[src/rtl/vga_sync_monitor.sv]
// vga_sync_monitor: samples VGA sync/RGB, measures line/frame geometry, locks to the mode and recovers pixel coordinates.
// Optional frame CRC of locked visible pixels is built when VGA_MONITOR_CRC_EN is defined.
module vga_sync_monitor #(
  parameter int H_VISIBLE   = 800,
  parameter int H_SYNC      = 128,
  parameter int H_BACK      = 88,
  parameter int H_TOTAL     = 1056,
  parameter int V_VISIBLE   = 600,
  parameter int V_SYNC      = 4,
  parameter int V_BACK      = 23,
  parameter int V_TOTAL     = 628,
  parameter int SYNC_POL    = 1,
  parameter int LOCK_FRAMES = 2
) (
  input  logic        PIXEL_CLOCK,
  input  logic        RESET,
  input  logic        VGA_HSYNC,
  input  logic        VGA_VSYNC,
  input  logic        VGA_RED,
  input  logic        VGA_GREEN,
  input  logic        VGA_BLUE,
  output logic        LOCKED,
  output logic        ON_SCREEN,
  output logic [10:0] PIXEL_X,
  output logic [9:0]  PIXEL_Y,
  output logic [2:0]  PIXEL_RGB,
  output logic [10:0] LINE_PERIOD,
  output logic [9:0]  FRAME_LINES,
  output logic [7:0]  ERROR_COUNT,
  output logic [15:0] FRAME_CRC
);
  localparam int HS = H_SYNC + H_BACK;
  localparam int VS = V_SYNC + V_BACK;
  localparam logic POL = SYNC_POL != 0;

  typedef enum logic [1:0] {SEARCH, MEASURE, LOCK} state_t;

  state_t state, state_nx;
  logic hs_r, vs_r, hs_p, vs_last;
  logic [2:0] rgb_r;
  logic [10:0] hcnt, hcur;
  logic [9:0] vcnt, vcur;
  logic [3:0] good, good_nx;
  logic bad, bad_nx, h_edge, frame_start, period_ok, lines_ok, frame_ok, vis, err, on_nx;

  // hcur/vcur are the counts belonging to the sample currently in the input register
  always_comb begin
    h_edge = (hs_r == POL) && (hs_p != POL);
    frame_start = h_edge && (vs_r == POL) && !vs_last;
    hcur = h_edge ? 11'd0 : (&hcnt ? hcnt : hcnt + 11'd1);
    vcur = frame_start ? 10'd0 : (h_edge ? vcnt + 10'd1 : vcnt);
    period_ok = hcnt + 11'd1 == 11'(H_TOTAL);
    lines_ok = vcnt + 10'd1 == 10'(V_TOTAL);
    frame_ok = !bad && period_ok && lines_ok;
    vis = (hcur >= 11'(HS)) && (hcur < 11'(HS + H_VISIBLE)) &&
          (vcur >= 10'(VS)) && (vcur < 10'(VS + V_VISIBLE));
    err = (state == LOCK) && ((h_edge && !period_ok) || (frame_start && !lines_ok) || (&hcur));
    on_nx = (state == LOCK) && !err && vis;
  end

  always_comb begin
    state_nx = state;
    good_nx = good;
    bad_nx = bad;
    case (state)
      SEARCH: begin
        good_nx = '0;
        bad_nx = 1'b0;
        if (frame_start) state_nx = MEASURE;
      end
      MEASURE: begin
        if (h_edge && !period_ok) bad_nx = 1'b1;
        if (frame_start) begin
          bad_nx = 1'b0;
          good_nx = frame_ok ? good + 4'd1 : '0;
          if (frame_ok && good + 4'd1 == 4'(LOCK_FRAMES)) begin
            state_nx = LOCK;
            good_nx = '0;
          end
        end
      end
      LOCK: if (err) state_nx = SEARCH;
      default: state_nx = SEARCH;
    endcase
  end

  assign LOCKED = state == LOCK;

  always_ff @(posedge PIXEL_CLOCK) begin
    if (RESET) begin
      hs_r <= !POL;
      vs_r <= !POL;
      hs_p <= !POL;
      vs_last <= 1'b0;
      rgb_r <= '0;
      hcnt <= '0;
      vcnt <= '0;
      state <= SEARCH;
      good <= '0;
      bad <= 1'b0;
      ON_SCREEN <= 1'b0;
      PIXEL_X <= '0;
      PIXEL_Y <= '0;
      PIXEL_RGB <= '0;
      LINE_PERIOD <= '0;
      FRAME_LINES <= '0;
      ERROR_COUNT <= '0;
    end else begin
      hs_r <= VGA_HSYNC;
      vs_r <= VGA_VSYNC;
      hs_p <= hs_r;
      rgb_r <= {VGA_RED, VGA_GREEN, VGA_BLUE};
      hcnt <= hcur;
      vcnt <= vcur;
      state <= state_nx;
      good <= good_nx;
      bad <= bad_nx;
      if (h_edge) begin
        vs_last <= vs_r == POL;
        LINE_PERIOD <= hcnt + 11'd1;
      end
      if (frame_start) FRAME_LINES <= vcnt + 10'd1;
      if (err && ERROR_COUNT != 8'hff) ERROR_COUNT <= ERROR_COUNT + 8'd1;
      ON_SCREEN <= on_nx;
      PIXEL_X <= on_nx ? hcur - 11'(HS) : '0;
      PIXEL_Y <= on_nx ? vcur - 10'(VS) : '0;
      PIXEL_RGB <= rgb_r;
    end
  end

`ifdef VGA_MONITOR_CRC_EN
  logic [15:0] crc;

  // CRC-16-CCITT, MSB first, R then G then B
  function automatic logic [15:0] crc3(input logic [15:0] c, input logic [2:0] d);
    for (int i = 2; i >= 0; i--) c = {c[14:0], 1'b0} ^ ((c[15] ^ d[i]) ? 16'h1021 : 16'h0000);
    return c;
  endfunction

  // a frame that lost lock ends in SEARCH, so only fully locked frames are published
  always_ff @(posedge PIXEL_CLOCK) begin
    if (RESET) begin
      crc <= 16'hffff;
      FRAME_CRC <= '0;
    end else if (frame_start) begin
      crc <= 16'hffff;
      if (state == LOCK && !err) FRAME_CRC <= crc;
    end else if (on_nx) begin
      crc <= crc3(crc, rgb_r);
    end
  end
`else
  assign FRAME_CRC = '0;
`endif
endmodule
[config.mk]
export PLATFORM = asap7
export DESIGN_NAME = vga_sync_monitor
export DESIGN_NICKNAME = d
export VERILOG_FILES = /design/src/rtl/vga_sync_monitor.sv
export SDC_FILE = /design/constraint.sdc
export NUM_CORES = 1
export LEC_CHECK = 0
export BUFFER_PORTS_ARGS = -buffer_cell BUFx2_ASAP7_75t_R
export CORE_MARGIN = 1.2
export CORE_UTILIZATION = 52
export CORNER = WC
export CTS_BUF_LIST = BUFx16f_ASAP7_75t_R
export DETAILED_ROUTE_END_ITERATION = 6
export GPL_ROUTABILITY_DRIVEN = 0
export PLACE_DENSITY = 0.78
export SLEW_MARGIN = 5
export SYNTH_ARGS = -nofsm -noshare
export SYNTH_HDL_FRONTEND = slang
export SYNTH_SLANG_ARGS = --single-unit
[constraint.sdc]
# times in ps, capacitances in fF
create_clock -name PIXEL_CLOCK -period 630 [get_ports PIXEL_CLOCK]
set_clock_uncertainty 15 [all_clocks]
set_input_delay 63 -clock PIXEL_CLOCK [delete_from_list [all_inputs] [get_ports PIXEL_CLOCK]]
set_output_delay 63 -clock PIXEL_CLOCK [all_outputs]
set_load 2 [all_outputs]
[asap7_excerpts/config.mk]
# Excerpt of asap7/config.mk
# The design's config.mk overrides what is set with ?=.
export DONT_USE_CELLS          = *x1p*_ASAP7* *xp*_ASAP7*
export DONT_USE_CELLS          += SDF* ICG*
export IO_PLACER_H             ?= M4
export IO_PLACER_V             ?= M5
export PLACE_DENSITY ?= 0.60
export MIN_ROUTING_LAYER       ?= M2
export MIN_CLK_ROUTING_LAYER   ?= M4
export MAX_ROUTING_LAYER       ?= M7
[asap7_excerpts/tech.lef]
# Excerpt of asap7/lef/asap7_tech_1x_201209.lef
LAYER M1
  TYPE ROUTING ;
  DIRECTION VERTICAL ;
  PITCH 0.036 ;
  WIDTH 0.018 ;
END M1
LAYER M2
  TYPE ROUTING ;
  DIRECTION HORIZONTAL ;
  WIDTH 0.018 ;
  PITCH 0.045 0.036 ;
END M2
LAYER M3
  TYPE ROUTING ;
  DIRECTION VERTICAL ;
  PITCH 0.036 ;
  WIDTH 0.018 ;
END M3
LAYER M4
  TYPE ROUTING ;
  DIRECTION HORIZONTAL ;
  PITCH 0.048 ;
  WIDTH 0.024 ;
END M4
LAYER M5
  TYPE ROUTING ;
  DIRECTION VERTICAL ;
  PITCH 0.048 ;
  WIDTH 0.024 ;
END M5
LAYER M6
  TYPE ROUTING ;
  DIRECTION HORIZONTAL ;
  PITCH 0.064 ;
  WIDTH 0.032 ;
END M6
LAYER M7
  TYPE ROUTING ;
  DIRECTION VERTICAL ;
  PITCH 0.064 ;
  WIDTH 0.032 ;
  TYPE ROUTING ;
  DIRECTION VERTICAL ;
END M7
# Excerpt of asap7/lef/asap7sc7p5t_28_R_1x_220121a.lef
SITE asap7sc7p5t
  CLASS CORE ;
  SIZE 0.054 BY 0.270 ;
END asap7sc7p5t
[asap7_excerpts/setRC.tcl]
# Excerpt of asap7/setRC.tcl
# Resistance in kohm and capacitance in fF, per um of wire. Final timing uses extracted values instead.
set_layer_rc -layer M2 -resistance 4.62311E-02 -capacitance 1.84542E-01
set_layer_rc -layer M3 -resistance 3.63251E-02 -capacitance 1.53955E-01
set_layer_rc -layer M4 -resistance 2.03083E-02 -capacitance 1.89434E-01
set_layer_rc -layer M5 -resistance 1.93005E-02 -capacitance 1.71593E-01
set_layer_rc -layer M6 -resistance 1.18619E-02 -capacitance 1.76146E-01
set_layer_rc -layer M7 -resistance 1.25311E-02 -capacitance 1.47030E-01
set_wire_rc -signal -resistance 3.23151E-02 -capacitance 1.73323E-01
set_wire_rc -clock -resistance 5.13971E-02 -capacitance 1.44549E-01
[asap7_excerpts/cells.lib]
/* An excerpt, not the whole library; the values are those that the flow read. Cells: for some kinds
   of gate, the type with the most instances after synthesis (run 1). Some cells of the worst setup
   path after synthesis (run 1) are included. Some of that path's arcs have their delay table, in
   full. The other tables are samples, cut to their first index points. Units and nominal
   conditions, the same in each file, are given once. Other cells, attributes and tables are
   omitted. */
/* asap7/lib/NLDM/asap7sc7p5t_AO_RVT_SS_nldm_211120.lib.gz */
library (asap7sc7p5t_AO_RVT_SS_nldm_211120) {
  delay_model : table_lookup;
  capacitive_load_unit (1,ff);
  leakage_power_unit : "1pW";
  time_unit : "1ps";
  voltage_unit : "1V";
  input_threshold_pct_fall : 50;
  input_threshold_pct_rise : 50;
  nom_temperature : 100;
  nom_voltage : 0.63;
  output_threshold_pct_fall : 50;
  output_threshold_pct_rise : 50;
  slew_lower_threshold_pct_fall : 10;
  slew_lower_threshold_pct_rise : 10;
  slew_upper_threshold_pct_fall : 90;
  slew_upper_threshold_pct_rise : 90;
  operating_conditions (PVT_0P63V_100C) {
    process : 1;
    temperature : 100;
    voltage : 0.63;
  }
  lu_table_template (delay_template_7x7_x1) {
    variable_1 : input_net_transition;
    variable_2 : total_output_net_capacitance;
  }
  cell (AO21x1_ASAP7_75t_R) {
    area : 0.08748;
    leakage_power () {
      value : 1595.57;
    }
    pin (Y) {
      direction : output;
      function : "(A1 * A2) + (B)";
    }
    pin (A1) {
      direction : input;
      capacitance : 0.514506;
      rise_capacitance : 0.514506;
      fall_capacitance : 0.50706;
    }
    pin (A2) {
      direction : input;
      capacitance : 0.528252;
      rise_capacitance : 0.528014;
      fall_capacitance : 0.528252;
    }
    pin (B) {
      direction : input;
      capacitance : 0.529141;
      rise_capacitance : 0.525341;
      fall_capacitance : 0.529141;
    }
  }
  cell (AOI211x1_ASAP7_75t_R) {
    area : 0.17496;
    pin (Y) {
      direction : output;
      function : "(!A1 * !B * !C) + (!A2 * !B * !C)";
      timing () {
        related_pin : "A2";
        timing_sense : negative_unate;
        timing_type : combinational;
        cell_fall (delay_template_7x7_x1) {
          index_1 ("5, 10, 20, 40, 80, 160, 320");
          index_2 ("0.72, 1.44, 2.88, 5.76, 11.52, 23.04, 46.08");
          values ( \
            "20.693, 27.2204, 40.0144, 65.2986, 115.621, 216.016, 416.65", \
            "22.1795, 28.7301, 41.5205, 66.8156, 117.127, 217.537, 418.15", \
            "25.3933, 31.9977, 44.7883, 70.1771, 120.42, 220.757, 421.344", \
            "32.2798, 38.9052, 51.6994, 76.8489, 127.073, 227.343, 427.948", \
            "43.2358, 51.6039, 65.8534, 91.2087, 141.285, 241.168, 441.396", \
            "58.7944, 70.0529, 88.9804, 119.217, 169.525, 268.992, 468.381", \
            "81.6399, 96.4363, 121.472, 161.223, 224.27, 324.344, 524.703" \
          );
        }
      }
    }
    pin (A1) {
      direction : input;
      capacitance : 0.760731;
      rise_capacitance : 0.758134;
      fall_capacitance : 0.760731;
    }
    pin (A2) {
      direction : input;
      capacitance : 0.842862;
      rise_capacitance : 0.833361;
      fall_capacitance : 0.842862;
    }
    pin (B) {
      direction : input;
      capacitance : 0.820116;
      rise_capacitance : 0.811382;
      fall_capacitance : 0.820116;
    }
    pin (C) {
      direction : input;
      capacitance : 0.904409;
      rise_capacitance : 0.904409;
      fall_capacitance : 0.901558;
    }
  }
}
/* asap7/lib/NLDM/asap7sc7p5t_INVBUF_RVT_SS_nldm_220122.lib.gz */
library (asap7sc7p5t_INVBUF_RVT_SS_nldm_211120) {
  lu_table_template (delay_template_7x7_x1) {
    variable_1 : input_net_transition;
    variable_2 : total_output_net_capacitance;
  }
  cell (BUFx2_ASAP7_75t_R) {
    area : 0.0729;
    leakage_power () {
      value : 1885.9;
    }
    pin (Y) {
      direction : output;
      function : "A";
      timing () {
        related_pin : "A";
        timing_sense : positive_unate;
        timing_type : combinational;
        cell_fall (delay_template_7x7_x1) {
          index_1 ("5, 10, 20, 40, 80, 160, 320");
          index_2 ("1.44, 2.88, 5.76, 11.52, 23.04, 46.08, 92.16");
          values ( \
            "27.6902, 32.3373, 40.2369, 54.6986, 82.7959, 138.678, 250.223", \
            "29.3422, 33.9744, 41.8852, 56.3616, 84.4575, 140.361, 251.908", \
            "32.9584, 37.607, 45.5072, 60.0092, 88.1342, 144.035, 255.588", \
            "39.9892, 44.6455, 52.5143, 66.8659, 94.9252, 150.788, 262.339", \
            "51.0861, 56.051, 64.2226, 78.8034, 106.827, 162.144, 273.686", \
            "65.5947, 71.0918, 79.6918, 94.6481, 122.853, 178.479, 288.892", \
            "84.2326, 90.3932, 99.7744, 115.247, 143.56, 199.475, 310.949" \
          );
        }
      }
    }
    pin (A) {
      direction : input;
      capacitance : 0.5065;
      rise_capacitance : 0.5065;
      fall_capacitance : 0.506375;
    }
  }
  cell (INVx1_ASAP7_75t_R) {
    area : 0.04374;
    leakage_power () {
      value : 707.158;
    }
    pin (Y) {
      direction : output;
      function : "!A";
    }
    pin (A) {
      direction : input;
      capacitance : 0.578766;
      rise_capacitance : 0.578766;
      fall_capacitance : 0.578112;
    }
  }
}
/* asap7/lib/NLDM/asap7sc7p5t_SEQ_RVT_SS_nldm_220123.lib */
library (asap7sc7p5t_SEQ_RVT_SS_nldm_220123) {
  power_lut_template (passive_power_template_7x1) {
    variable_1 : input_transition_time;
  }
  cell (DFFHQNx1_ASAP7_75t_R) {
    area : 0.2916;
    leakage_power () {
      value : 3148.24;
    }
    pin (QN) {
      direction : output;
      function : "IQN";
    }
    pin (CLK) {
      direction : input;
      capacitance : 0.446638;
      rise_capacitance : 0.446567;
      fall_capacitance : 0.446638;
      internal_power () {
        when : "(!D * !QN)";
        fall_power (passive_power_template_7x1) {
          index_1 ("5, 10");
          values ( \
            "0.451302, 0.449199" \
          );
        }
      }
    }
    pin (D) {
      direction : input;
      capacitance : 0.524726;
      rise_capacitance : 0.524726;
      fall_capacitance : 0.518657;
    }
    ff (IQN,IQNN) {
      clocked_on : "CLK";
      next_state : "!D";
    }
  }
}
/* asap7/lib/NLDM/asap7sc7p5t_SIMPLE_RVT_SS_nldm_211120.lib.gz */
library (asap7sc7p5t_SIMPLE_RVT_SS_nldm_211120) {
  lu_table_template (delay_template_7x7_x1) {
    variable_1 : input_net_transition;
    variable_2 : total_output_net_capacitance;
  }
  cell (OR4x1_ASAP7_75t_R) {
    area : 0.10206;
    pin (Y) {
      direction : output;
      function : "(A) + (B) + (C) + (D)";
      timing () {
        related_pin : "D";
        timing_sense : positive_unate;
        timing_type : combinational;
        cell_fall (delay_template_7x7_x1) {
          index_1 ("5, 10, 20, 40, 80, 160, 320");
          index_2 ("0.72, 1.44, 2.88, 5.76, 11.52, 23.04, 46.08");
          values ( \
            "56.8821, 63.1783, 73.3117, 90.016, 119.582, 175.923, 287.422", \
            "57.9101, 64.2198, 74.318, 91.0416, 120.609, 176.954, 288.462", \
            "59.705, 66.0229, 76.118, 92.8381, 122.403, 178.752, 290.258", \
            "62.8918, 69.2171, 79.3043, 96.0238, 125.631, 181.93, 293.455", \
            "68.3739, 74.7798, 84.9038, 101.72, 131.353, 187.615, 299.114", \
            "75.2236, 81.9544, 92.5313, 109.861, 140.027, 196.596, 308.073", \
            "85.4376, 92.6479, 103.887, 121.816, 152.666, 209.758, 321.758" \
          );
        }
      }
    }
    pin (A) {
      direction : input;
      capacitance : 0.553988;
      rise_capacitance : 0.553988;
      fall_capacitance : 0.55117;
    }
    pin (B) {
      direction : input;
      capacitance : 0.50988;
      rise_capacitance : 0.503481;
      fall_capacitance : 0.50988;
    }
    pin (C) {
      direction : input;
      capacitance : 0.505853;
      rise_capacitance : 0.497947;
      fall_capacitance : 0.505853;
    }
    pin (D) {
      direction : input;
      capacitance : 0.524946;
      rise_capacitance : 0.515291;
      fall_capacitance : 0.524946;
    }
  }
}
The excerpt's cells in the synthesized netlist (run 1) --
Instances and area:
- DFFHQNx1 | number 89, area of all instances 25.952 um2
- INVx1 | number 81, area of all instances 3.543 um2
- BUFx2 | number 49, area of all instances 3.572 um2
- AO21x1 | number 31, area of all instances 2.712 um2
- OR4x1 | number 12, area of all instances 1.225 um2
- AOI211x1 | number 2, area of all instances 0.350 um2
- other types (35) | number 269, area of all instances 29.437 um2
- total | number 533, area of all instances 66.791 um2

Worst setup path after synthesis (run 1), arc by arc --
Ideal clock, no wire load.
Launch: path kind reg-to-reg, launch clock arrival 0.0 ps
Arcs:
- DFFHQNx1 | pins CLK to QN, transitions rise to fall, input slew 0.0 ps, load 4.27 fF, arc delay 97.7 ps
- OR4x1 | pins C to Y, transitions fall to fall, input slew 67.8 ps, load 0.51 fF, arc delay 64.7 ps
- BUFx2 | pins A to Y, transitions fall to fall, input slew 21.0 ps, load 6.46 fF, arc delay 47.6 ps
- OR4x1 | pins D to Y, transitions fall to fall, input slew 38.8 ps, load 0.77 fF, arc delay 63.2 ps
- XNOR2x2 | pins B to Y, transitions fall to rise, input slew 23.9 ps, load 2.78 fF, arc delay 52.7 ps
- AOI211x1 | pins A2 to Y, transitions rise to fall, input slew 29.0 ps, load 1.25 fF, arc delay 33.3 ps
- OA211x2 | pins B to Y, transitions fall to fall, input slew 45.7 ps, load 2.02 fF, arc delay 69.2 ps
- OAI22x1 | pins A2 to Y, transitions fall to rise, input slew 27.5 ps, load 1.45 fF, arc delay 27.0 ps
- BUFx2 | pins A to Y, transitions rise to rise, input slew 40.0 ps, load 5.25 fF, arc delay 49.9 ps
- AND5x1 | pins B to Y, transitions rise to rise, input slew 43.0 ps, load 0.52 fF, arc delay 61.4 ps
End of the path: data arrival time 566.8 ps, required time 585.0 ps, path slack 18.3 ps

==> impl_results.md, run 1 <==
* Postcts setup bufs at 0
* Congestion Overflow GR at 0
* Clock sinks at between 80 and 90
* Rel. slew slack at ~44%
* Maximum VDD drop at roughly 3200 µV
* Synth Register Bits at a little under 90
* Die area at approximately 190 µm²
* Slew @ Worst Pin at approximately 180 ps
* # hold bufs at CTS at 0
* Non-Filler Instances at slightly below 700
* Commonest cells in the synthesized netlist: DFFHQNx1 (89), INVx1 (81), BUFx2 (49)
* Critical path class: reg2reg
* Yosys top cell area share at roughly two fifths
* Total negative setup slack at 0 ps
* Finished Cell Area at between 70 and 80 µm²
* Sw Pwr at approximately 0.066 mW
* Final Hold Fails at 0
* Top-count cell post-synth: DFFHQNx1
* Vias in the first global route at between 4,000 and 5,000
* Initial Utilization at a little over half
* Total number of vias at between 4,000 and 5,000
* DRT iter0 DRCs at 82
* Final Critical Period at between 600 and 700 ps
* H-tree levels at 3
* Crit path arrival time at roughly 640 ps
* R2R cell count at 7
* Die span in y at around 14 µm
* Global-route wire length before repair at around 2000 µm
* Setup violators final at 0
* Largest net degree at the start of global routing at 22
* Dpl cell area at 71.3 µm²
* Share of cells above drive strength 1 at between 30% and 40%
* Power Internal at between 0.2 and 0.25 mW
* Mapped Cells at approximately 530
* Period utilisation layout at 96.8%
* Sequential fraction of the synthesis area at about 39%
* Port buffer count at 61
* Pwr/cell area at slightly below 4000 nW/µm²
* Total power at ~0.29 mW
* Dominant cell type by area after synthesis: DFFHQNx1
* Req. time, crit path at between 600 and 700 ps
* Crit start category: register
* Main synth FF type: DFFHQNx1
* Mapped Avg Cell Area at 0.125 µm²
* Total Wirelength at ~1200 µm
* Pleak at 1020 nW
* Core Region at 125 µm²
* Nets at 595
* Tot GR Track Use at just under 8%
* CTS Buffer Depth at 2
* Status: finished, final reports clean
* Pre-antenna DRT Iters at 4
* Cell row count at 41
* ANT nets after route at 0
* Synthesized cell area at between 60 and 70 µm²
* Hold depth at 2
* Worst skew pair latency at between 60 and 70 ps
* Num CTS Buffers at 9
* CTS tree: done
* Post-DP HPWL at approximately 940 µm
* Highest Clock Rate at 1.64 GHz
* WL/cell at around 1.8 µm
* Sw Share at between 20% and 30%
* RSZ-0062 raised after global routing: false
* Combinational fraction of design power at 6.6%
* Placed insts at 659
* Die W at ~14 µm
* Avg Vias per Cell at between 6 and 7
* Async set-reset flop share out of synthesis at 0%
* Most area-consuming cells after synthesis: DFFHQNx1 (39%), BUFx2 (5.3%), INVx1 (5.3%)
* Setup crit end kind: register
* Area Overhead vs Synth at 12.4%
* Fill count at ~660
* Sequential share of power at between 40% and 50%
* Yosys Warn Count at 1
* CTS Root Cell: BUFx16f
* Crit Path Max Fanout at 10
* Hold Path Class: in2reg
* Distinct cells, synth at between 40 and 50
* # diodes at 0
* # DRC at 0
* Num ports at between 70 and 80
* Clk slew on worst S/H paths at roughly 17 ps
* Max_cap viols at 0
* Final max-slew violation count at 0
* Clk pwr share at 46.3%
==> state kept, by name, indices dropped and copies added, names as in the netlist <==
signal,count
vs_last,1
PIXEL_RGB,3
vs_r,1
state,2
hs_r,1
FRAME_LINES,10
PIXEL_X,11
PIXEL_Y,10
hs_p,1
rgb_r,3
ON_SCREEN,1
vcnt,10
LINE_PERIOD,11
ERROR_COUNT,8
good,4
hcnt,11
bad,1
==> cell usage in the layout, fill, tap and decap left out, drive strengths merged <==
| cell | n |
|---|---|
| AOI21 | 9 |
| AOI221 | 2 |
| TIELO | 17 |
| DFFHQN | 89 |
| XNOR2 | 15 |
| OAI21 | 11 |
| OR4 | 16 |
| AND5 | 4 |
| NOR3 | 5 |
| OR5 | 7 |
| AO32 | 11 |
| AO211 | 1 |
| AND4 | 11 |
| OAI22 | 6 |
| AO21 | 31 |
| CKINVDC | 1 |
| AND2 | 28 |
| OR3 | 20 |
| XOR2 | 4 |
| AND3 | 27 |
| NAND3 | 1 |
| OA21 | 25 |
| NOR2 | 27 |
| OA211 | 11 |
| BUF | 96 |
| AO22 | 1 |
| OA31 | 2 |
| AO221 | 1 |
| OR2 | 5 |
| INV | 86 |
| NAND2 | 19 |
| OA22 | 1 |
| AOI211 | 2 |
==> area by class of cell <==
cell class                      instances  area [µm²]  share of cell area [%]
Multi-Input combinational cell        303        32.5                    43.2
Sequential cell                        89        26.0                    34.6
Timing Repair Buffer                   87        6.36                    8.47
Inverter                               81        3.54                    4.72
Clock buffer                            9        2.89                    3.84
Tap cell                               82        2.39                    3.18
Clock inverter                          6       0.744                   0.990
Tie cell                               17       0.744                   0.990
==> power groups by stage <==
stage | clock, mW | sequential [mW] | combinational [mW]
after detailed placement | 0 | 0.140 | 0.0191
after global routing | 0.140 | 0.136 | 0.0202
after CTS | 0.135 | 0.136 | 0.0192
after global placement | 0 | 0.140 | 0.0189
final | 0.134 | 0.136 | 0.0193
after floorplan | 0 | 0.140 | 0.0180
==> repair_timing <==
action,CTS,global route
setup endpoints to repair,0,1
hold endpoints to repair,0,0
resized for setup,0,1
==> routing by layer <==
| metal | GRT usage [%] | wire length (µm) |
|---|---|---|
| M2 | 18.2 | 473 |
| M3 | 15.3 | 579 |
| M4 | 2.65 | 129 |
| M5 | 2.82 | 50 |
| M6 | 0 | 0 |
| M7 | 0 | 0 |
==> stage by stage <==
| step | hold slack [ps] | utilization, % | setup slack [ps] |
|---|---|---|---|
| after global placement | 56.6 | 57.1 | 28.6 |
| after global routing | 10.9 | 60.1 | 2.96 |
| after detailed placement | 57.2 | 57.1 | 16.2 |
| final | 13.8 | 60.1 | 20.2 |
| after floorplan | 56.7 | - | 18.3 |
| after CTS | 12.0 | 60.0 | 13.8 |
==> kinds of logic (layout without fill, tap and decap cells) <==
group	after synthesis	in the layout	share of synthesized area, %
simple gates	170	170	24.5
buf+inv	140	183	12.7
flops	89	89	38.9
compound gates	114	114	19.3
xor+xnor	19	19	4.56
other cells	1	17	0.0655
==> worst max-delay path: stages, from the launching register on <==
cell and delay (ps):
DFFHQNx1 95, OR4x1 116, OR4x2 91, NAND2x1 38
AND3x1 53, AO21x1 80, AND3x1 62, OA21x2 35
==> worst paths after layout <==
path,startpoint,endpoint,slack [ps]
min reg2reg,rgb_r[0],PIXEL_RGB[0],53
max,hcnt[3],ERROR_COUNT[7],20
min,VGA_GREEN,rgb_r[1],14
max reg2reg,hcnt[3],ERROR_COUNT[7],20
Power figures use the tool's default switching activity.
==> run 2: changes to the inputs <==
Settings changed: PLACE_DENSITY 0.78 to 0.82, RECOVER_POWER set to 25.
==> run 2 against run 1 <==
Net effect:
- cell count fell by 0.15%
- sequential power is essentially flat
- global-route usage about the same
- design area about the same
- critical path depth unchanged
- die area is the same
- wire length is essentially flat
- combinational power about the same
- clock power grew 7%
- sequential share of layout area barely moved
- utilization about the same
- first-iteration DRC count is 29% higher
==> impl_results.md, run 2 (synthesis gave the netlist of run 1 again) <==
* M2 WL at 471 µm
* Share of cells above drive strength 1 at 35.0%
* Total negative setup slack at 0 ps
* H-tree levels at 3
* Setup violators final at 0
* Maximum VDD drop at between 2000 and 3000 µV
* Largest net degree at the start of global routing at 22
* Reg2reg end: ERROR_COUNT[7]
* Area Overhead vs Synth at 12.4%
* Initial Utilization at 53.5%
* WL/cell at 1.83 µm
* M3 Use GR at around 16%
* Critical path class: reg2reg
* CTS Buffer Depth at 2
* Num CTS Buffers at 9
* Final core occ at 60.1%
* # diodes at 0
* R2R cell count at 7
* Slew @ Worst Pin at around 180 ps
* Tot GR Track Use at under 10%
* Hold Path Class: in2reg
* Postcts setup bufs at 0
* Total power at around 0.3 mW
* Num ports at 78
* CTS Root Cell: BUFx16f
* Global-route wire length before repair at 2000 µm
* Highest Clock Rate at approximately 1.6 GHz
* Period utilisation layout at 96.8%
* RSZ-0062 raised after global routing: false
* GR peak layer: M2
* DRT iter0 DRCs at 106
* Die W at approximately 14 µm
* Pre-antenna DRT Iters at 4
* PostCTS Resize Cnt at 0
* Post-DP HPWL at 937 µm
* Die span in y at 13.7 µm
* Final Critical Period at a little over 600 ps
* Setup crit end kind: register
* Port buffer count at 61
* Avg Vias per Cell at approximately 6.8
* Worst flop-to-flop path startpoint: hcnt[3]
* # DRC at 0
* Crit Path Max Fanout at 10
* Clock sinks at 89
* Placed insts at 657
* Congestion Overflow GR at 0
* Critical Path End: ERROR_COUNT[7]
* Total Wirelength at about 1200 µm
* Rel. slew slack at a little over two fifths
* Final max-slew violation count at 0
* Pleak at ~1000 nW
* CTS tree: done
* Req. time, crit path at 661 ps
* Die area at ~190 µm²
* # hold bufs at CTS at 0
* Cell row count at 41
* Pwr/cell area at roughly 4000 nW/µm²
* Crit path arrival time at around 640 ps
* M2 layer usage reported by global route at between 15 and 20%
* Crit start category: register
* Nets at roughly 590
* Clk slew on worst S/H paths at between 15 and 20 ps
* Highest-count cells in the layout ignoring fill and taps: DFFHQNx1 (89), BUFx2 (84), INVx1 (83)
* Non-Filler Instances at 673
* Status: finished, final reports clean
* Biggest regs: LINE_PERIOD (11), PIXEL_X (11), hcnt (11)
* Vias in the first global route at 4,247
* Total number of vias at approximately 4,600
* Critical path origin: hcnt[3]
* Final hold slack at around 12 ps
* Core Region at 125 µm²
* M4 usage at around 2.8%
* Final Hold Fails at 0
* ANT nets after route at 0
* Worst R2R Setup Slack at 20 ps
* Worst skew pair latency at ~67 ps
* M3 wire length at around 600 µm
* Max_cap viols at 0
* Most common cell after layout, fill and taps aside: DFFHQNx1
* Detail Route M4 WL at 109 µm
-- run 2: how the worst min path moves through the flow --
stage               slack [ps]      start            to  cells past startpoint
finish                      12  VGA_GREEN      rgb_r[1]                      2
global route                10  VGA_GREEN      rgb_r[1]                      2
CTS                         11  VGA_GREEN      rgb_r[1]                      2
detailed placement          58   rgb_r[2]  PIXEL_RGB[2]                      1
global placement            57   rgb_r[1]  PIXEL_RGB[1]                      1
floorplan                   57   rgb_r[0]  PIXEL_RGB[0]                      1
-- run 2: stage by stage --
step	cell area, µm²	setup slack (ps)
2_1_floorplan	67.5	18.3
3_3_place_gp	71.2	38.1
3_5_place_dp	71.2	27.6
4_1_cts	75.1	27.3
5_1_grt	75.1	2.71
6_report	75.1	20.4
-- run 2: routing by layer --
layer	vias up	part of all wire, %
M1	1856	-
M2	2413	38
M3	279	49
M4	58	8.8
M5	0	3.9
M6	0	0
M7	-	0
-- run 2: layout make-up --
class	count	area (µm²)
inverters	81	3.54
flip-flops and latches	89	26.0
multi-input cells	303	32.3
repair buffers	85	6.21
clock inverters	6	0.685
well taps	82	2.39
clock buffers	10	3.21
fillers	650	49.9
tie cells	17	0.744
-- run 2: report_power, final --
part           leakage [nW]  internal, mW  switching (mW)
combinational           719       0.00671          0.0115
sequential              228         0.135         0.00107
clock                  77.9        0.0885          0.0549
total                  1030         0.230          0.0675
-- run 2: worst max-delay path, cell delays in order, from the launching register on --
cell and delay [ps]:
DFFHQNx1 93, OR4x1 110, NOR3x1 59, AO32x1 64, AND4x2 66, AO21x1 79, AND3x1 63, OA21x2 36
==> run 3: changes to the inputs <==
Settings changed: REMOVE_ABC_BUFFERS set to 1.
==> run 3 against run 2 <==
Net effect:
- die area stayed put
- design area hardly changed
- highest routed layer unchanged
- largest cell class unchanged
- critical path type unchanged
- non-clock buffer count is 1 lower
==> impl_results.md, run 3 (synthesis gave the netlist of run 1 again) <==
* Tot GR Track Use at about 8.3%
* Final worst slack at 14.1 ps
* Fill count at between 600 and 700
* Critical path class: reg2reg
* Share of cells above drive strength 1 at about a third
* Final max-slew violation count at 0
* Highest-count cells in the layout ignoring fill and taps: DFFHQNx1 (89), BUFx2 (83), INVx1 (81)
* Crit path largest cell delay at 105 ps
* Critical path origin: hcnt[4]
* Crit path arrival time at approximately 640 ps
* CTS Root Cell: BUFx16f
* DRT iter0 DRCs at around 130
* Num ports at 78
* Num CTS Buffers at 9
* CTS tree: done
* WL/cell at between 1.5 and 2 µm
* Maximum VDD drop at about 3400 µV
* Pleak at 1020 nW
* Nets at between 500 and 600
* Post-DP HPWL at approximately 950 µm
* Global-route wire length before repair at roughly 2100 µm
* # DRC at 0
* Die W at 13.7 µm
* Clk slew on worst S/H paths at about 18 ps
* Sequence of cells on the critical path: OR4x2 > NOR3x1 > BUFx3 > OA31x2 > AO221x1 > AND2x2 > AND2x4 > AND3x2
* # hold bufs at CTS at 0
* Total Wirelength at ~1300 µm
* CP max-delay cell: DFFHQNx1
* Port buffer count at 61
* Max_cap viols at 0
* Hold Path Class: in2reg
* Final Critical Period at between 600 and 700 ps
* ANT nets after route at 0
* Final hold slack at 11.5 ps
* Most common cell after layout, fill and taps aside: DFFHQNx1
* Postcts setup bufs at 0
* Period utilisation layout at a little over nine tenths
* Vias in the first global route at roughly 4,400
* Biggest regs: LINE_PERIOD (11), PIXEL_X (11), hcnt (11)
* Total number of vias at 4,637
* # diodes at 0
* Crit start category: register
* Pre-antenna DRT Iters at 3
* Largest net degree at the start of global routing at 22
* Congestion Overflow GR at 0
* Die span in y at approximately 14 µm
* Setup crit end kind: register
* Clock sinks at between 80 and 90
* Req. time, crit path at 658 ps
* Highest Clock Rate at between 1.5 and 2 GHz
* Slew @ Worst Pin at 182 ps
* CTS Buffer Depth at 2
* H-tree levels at 3
* Setup violators final at 0
* Pwr/cell area at just over 4000 nW/µm²
* Final Hold Fails at 0
* Rel. slew slack at a little over two fifths
* Cell row count at between 40 and 50
* DP Worst Slack at about 23 ps
* Avg Vias per Cell at approximately 6.9
* Worst skew pair latency at around 67 ps
* RSZ-0062 raised after global routing: false
* Total power at a little over 0.3 mW
* Core Region at between 100 and 150 µm²
* Final core occ at between 60 and 70%
* Crit Path Max Fanout at 12
* PostCTS Resize Cnt at 0
* Area Overhead vs Synth at 12.4%
* Status: finished, final reports clean
* Worst flop-to-flop path startpoint: hcnt[4]
* Hold Crit Start: VGA_HSYNC
* Die area at between 150 and 200 µm²
* Initial Utilization at a little over half
-- run 3: cell types whose count changed in the layout (fill, tap and decap cells not counted) --
cell   delta
INVx1     -2
BUFx2     -1
INVx3     +1
INVx6     +1
-- run 3: worst max-delay path: cells and delay by family (launching register included) --
family	cells	cell delay (ps)
flip-flops	1	105
AND/OR/NAND/NOR	5	297
AO/OA/AOI/OAI	2	121
buffers and inverters	1	51
-- run 3: final cells by class --
| type | count | area, µm² | share of cell area (%) |
|---|---|---|---|
| Multi-Input combinational cell | 303 | 32.3 | 43.1 |
| Sequential cell | 89 | 26.0 | 34.6 |
| Timing Repair Buffer | 84 | 6.14 | 8.17 |
| Inverter | 81 | 3.54 | 4.72 |
| Clock buffer | 10 | 3.21 | 4.27 |
| Tap cell | 82 | 2.39 | 3.18 |
| Clock inverter | 6 | 0.787 | 1.05 |
| Tie cell | 17 | 0.744 | 0.990 |
-- run 3: through the flow --
| step | std cells | instance area, µm² | setup TNS (ps) |
|---|---|---|---|
| global placement | 656 | 71.1 | 0 |
| global route | 672 | 75.1 | 0 |
| CTS | 672 | 75.1 | 0 |
| floorplan | 490 | 62.6 | -749 |
| finish | 672 | 75.1 | 0 |
| detailed placement | 656 | 71.1 | 0 |
-- run 3: final timing paths --
| check | end | slack (ps) | depth (start not counted) |
|---|---|---|---|
| worst min-delay path | hs_r | 12 | 2 |
| worst min register to register | PIXEL_RGB[0] | 54 | 1 |
| worst max register to register | PIXEL_Y[3] | 14 | 8 |
| worst max-delay path | PIXEL_Y[3] | 14 | 8 |
-- run 3: where the power goes --
part / leakage (nW) / internal, mW / switching [mW] / total, mW
Sequential: 228 / 0.135 / 0.00107 / 0.136
Combinational: 714 / 0.00683 / 0.0118 / 0.0193
Clock: 80.4 / 0.0895 / 0.0568 / 0.146
Total: 1020 / 0.231 / 0.0697 / 0.302
-- run 3: metal layers --
metal	GRT usage, %	wire length, µm	vias to the layer above
M7	0	0	-
M2	18.2	481	2460
M4	2.61	105	55
M5	2.31	40	0
M3	17.0	627	268
M1	-	-	1854
M6	0	0	0
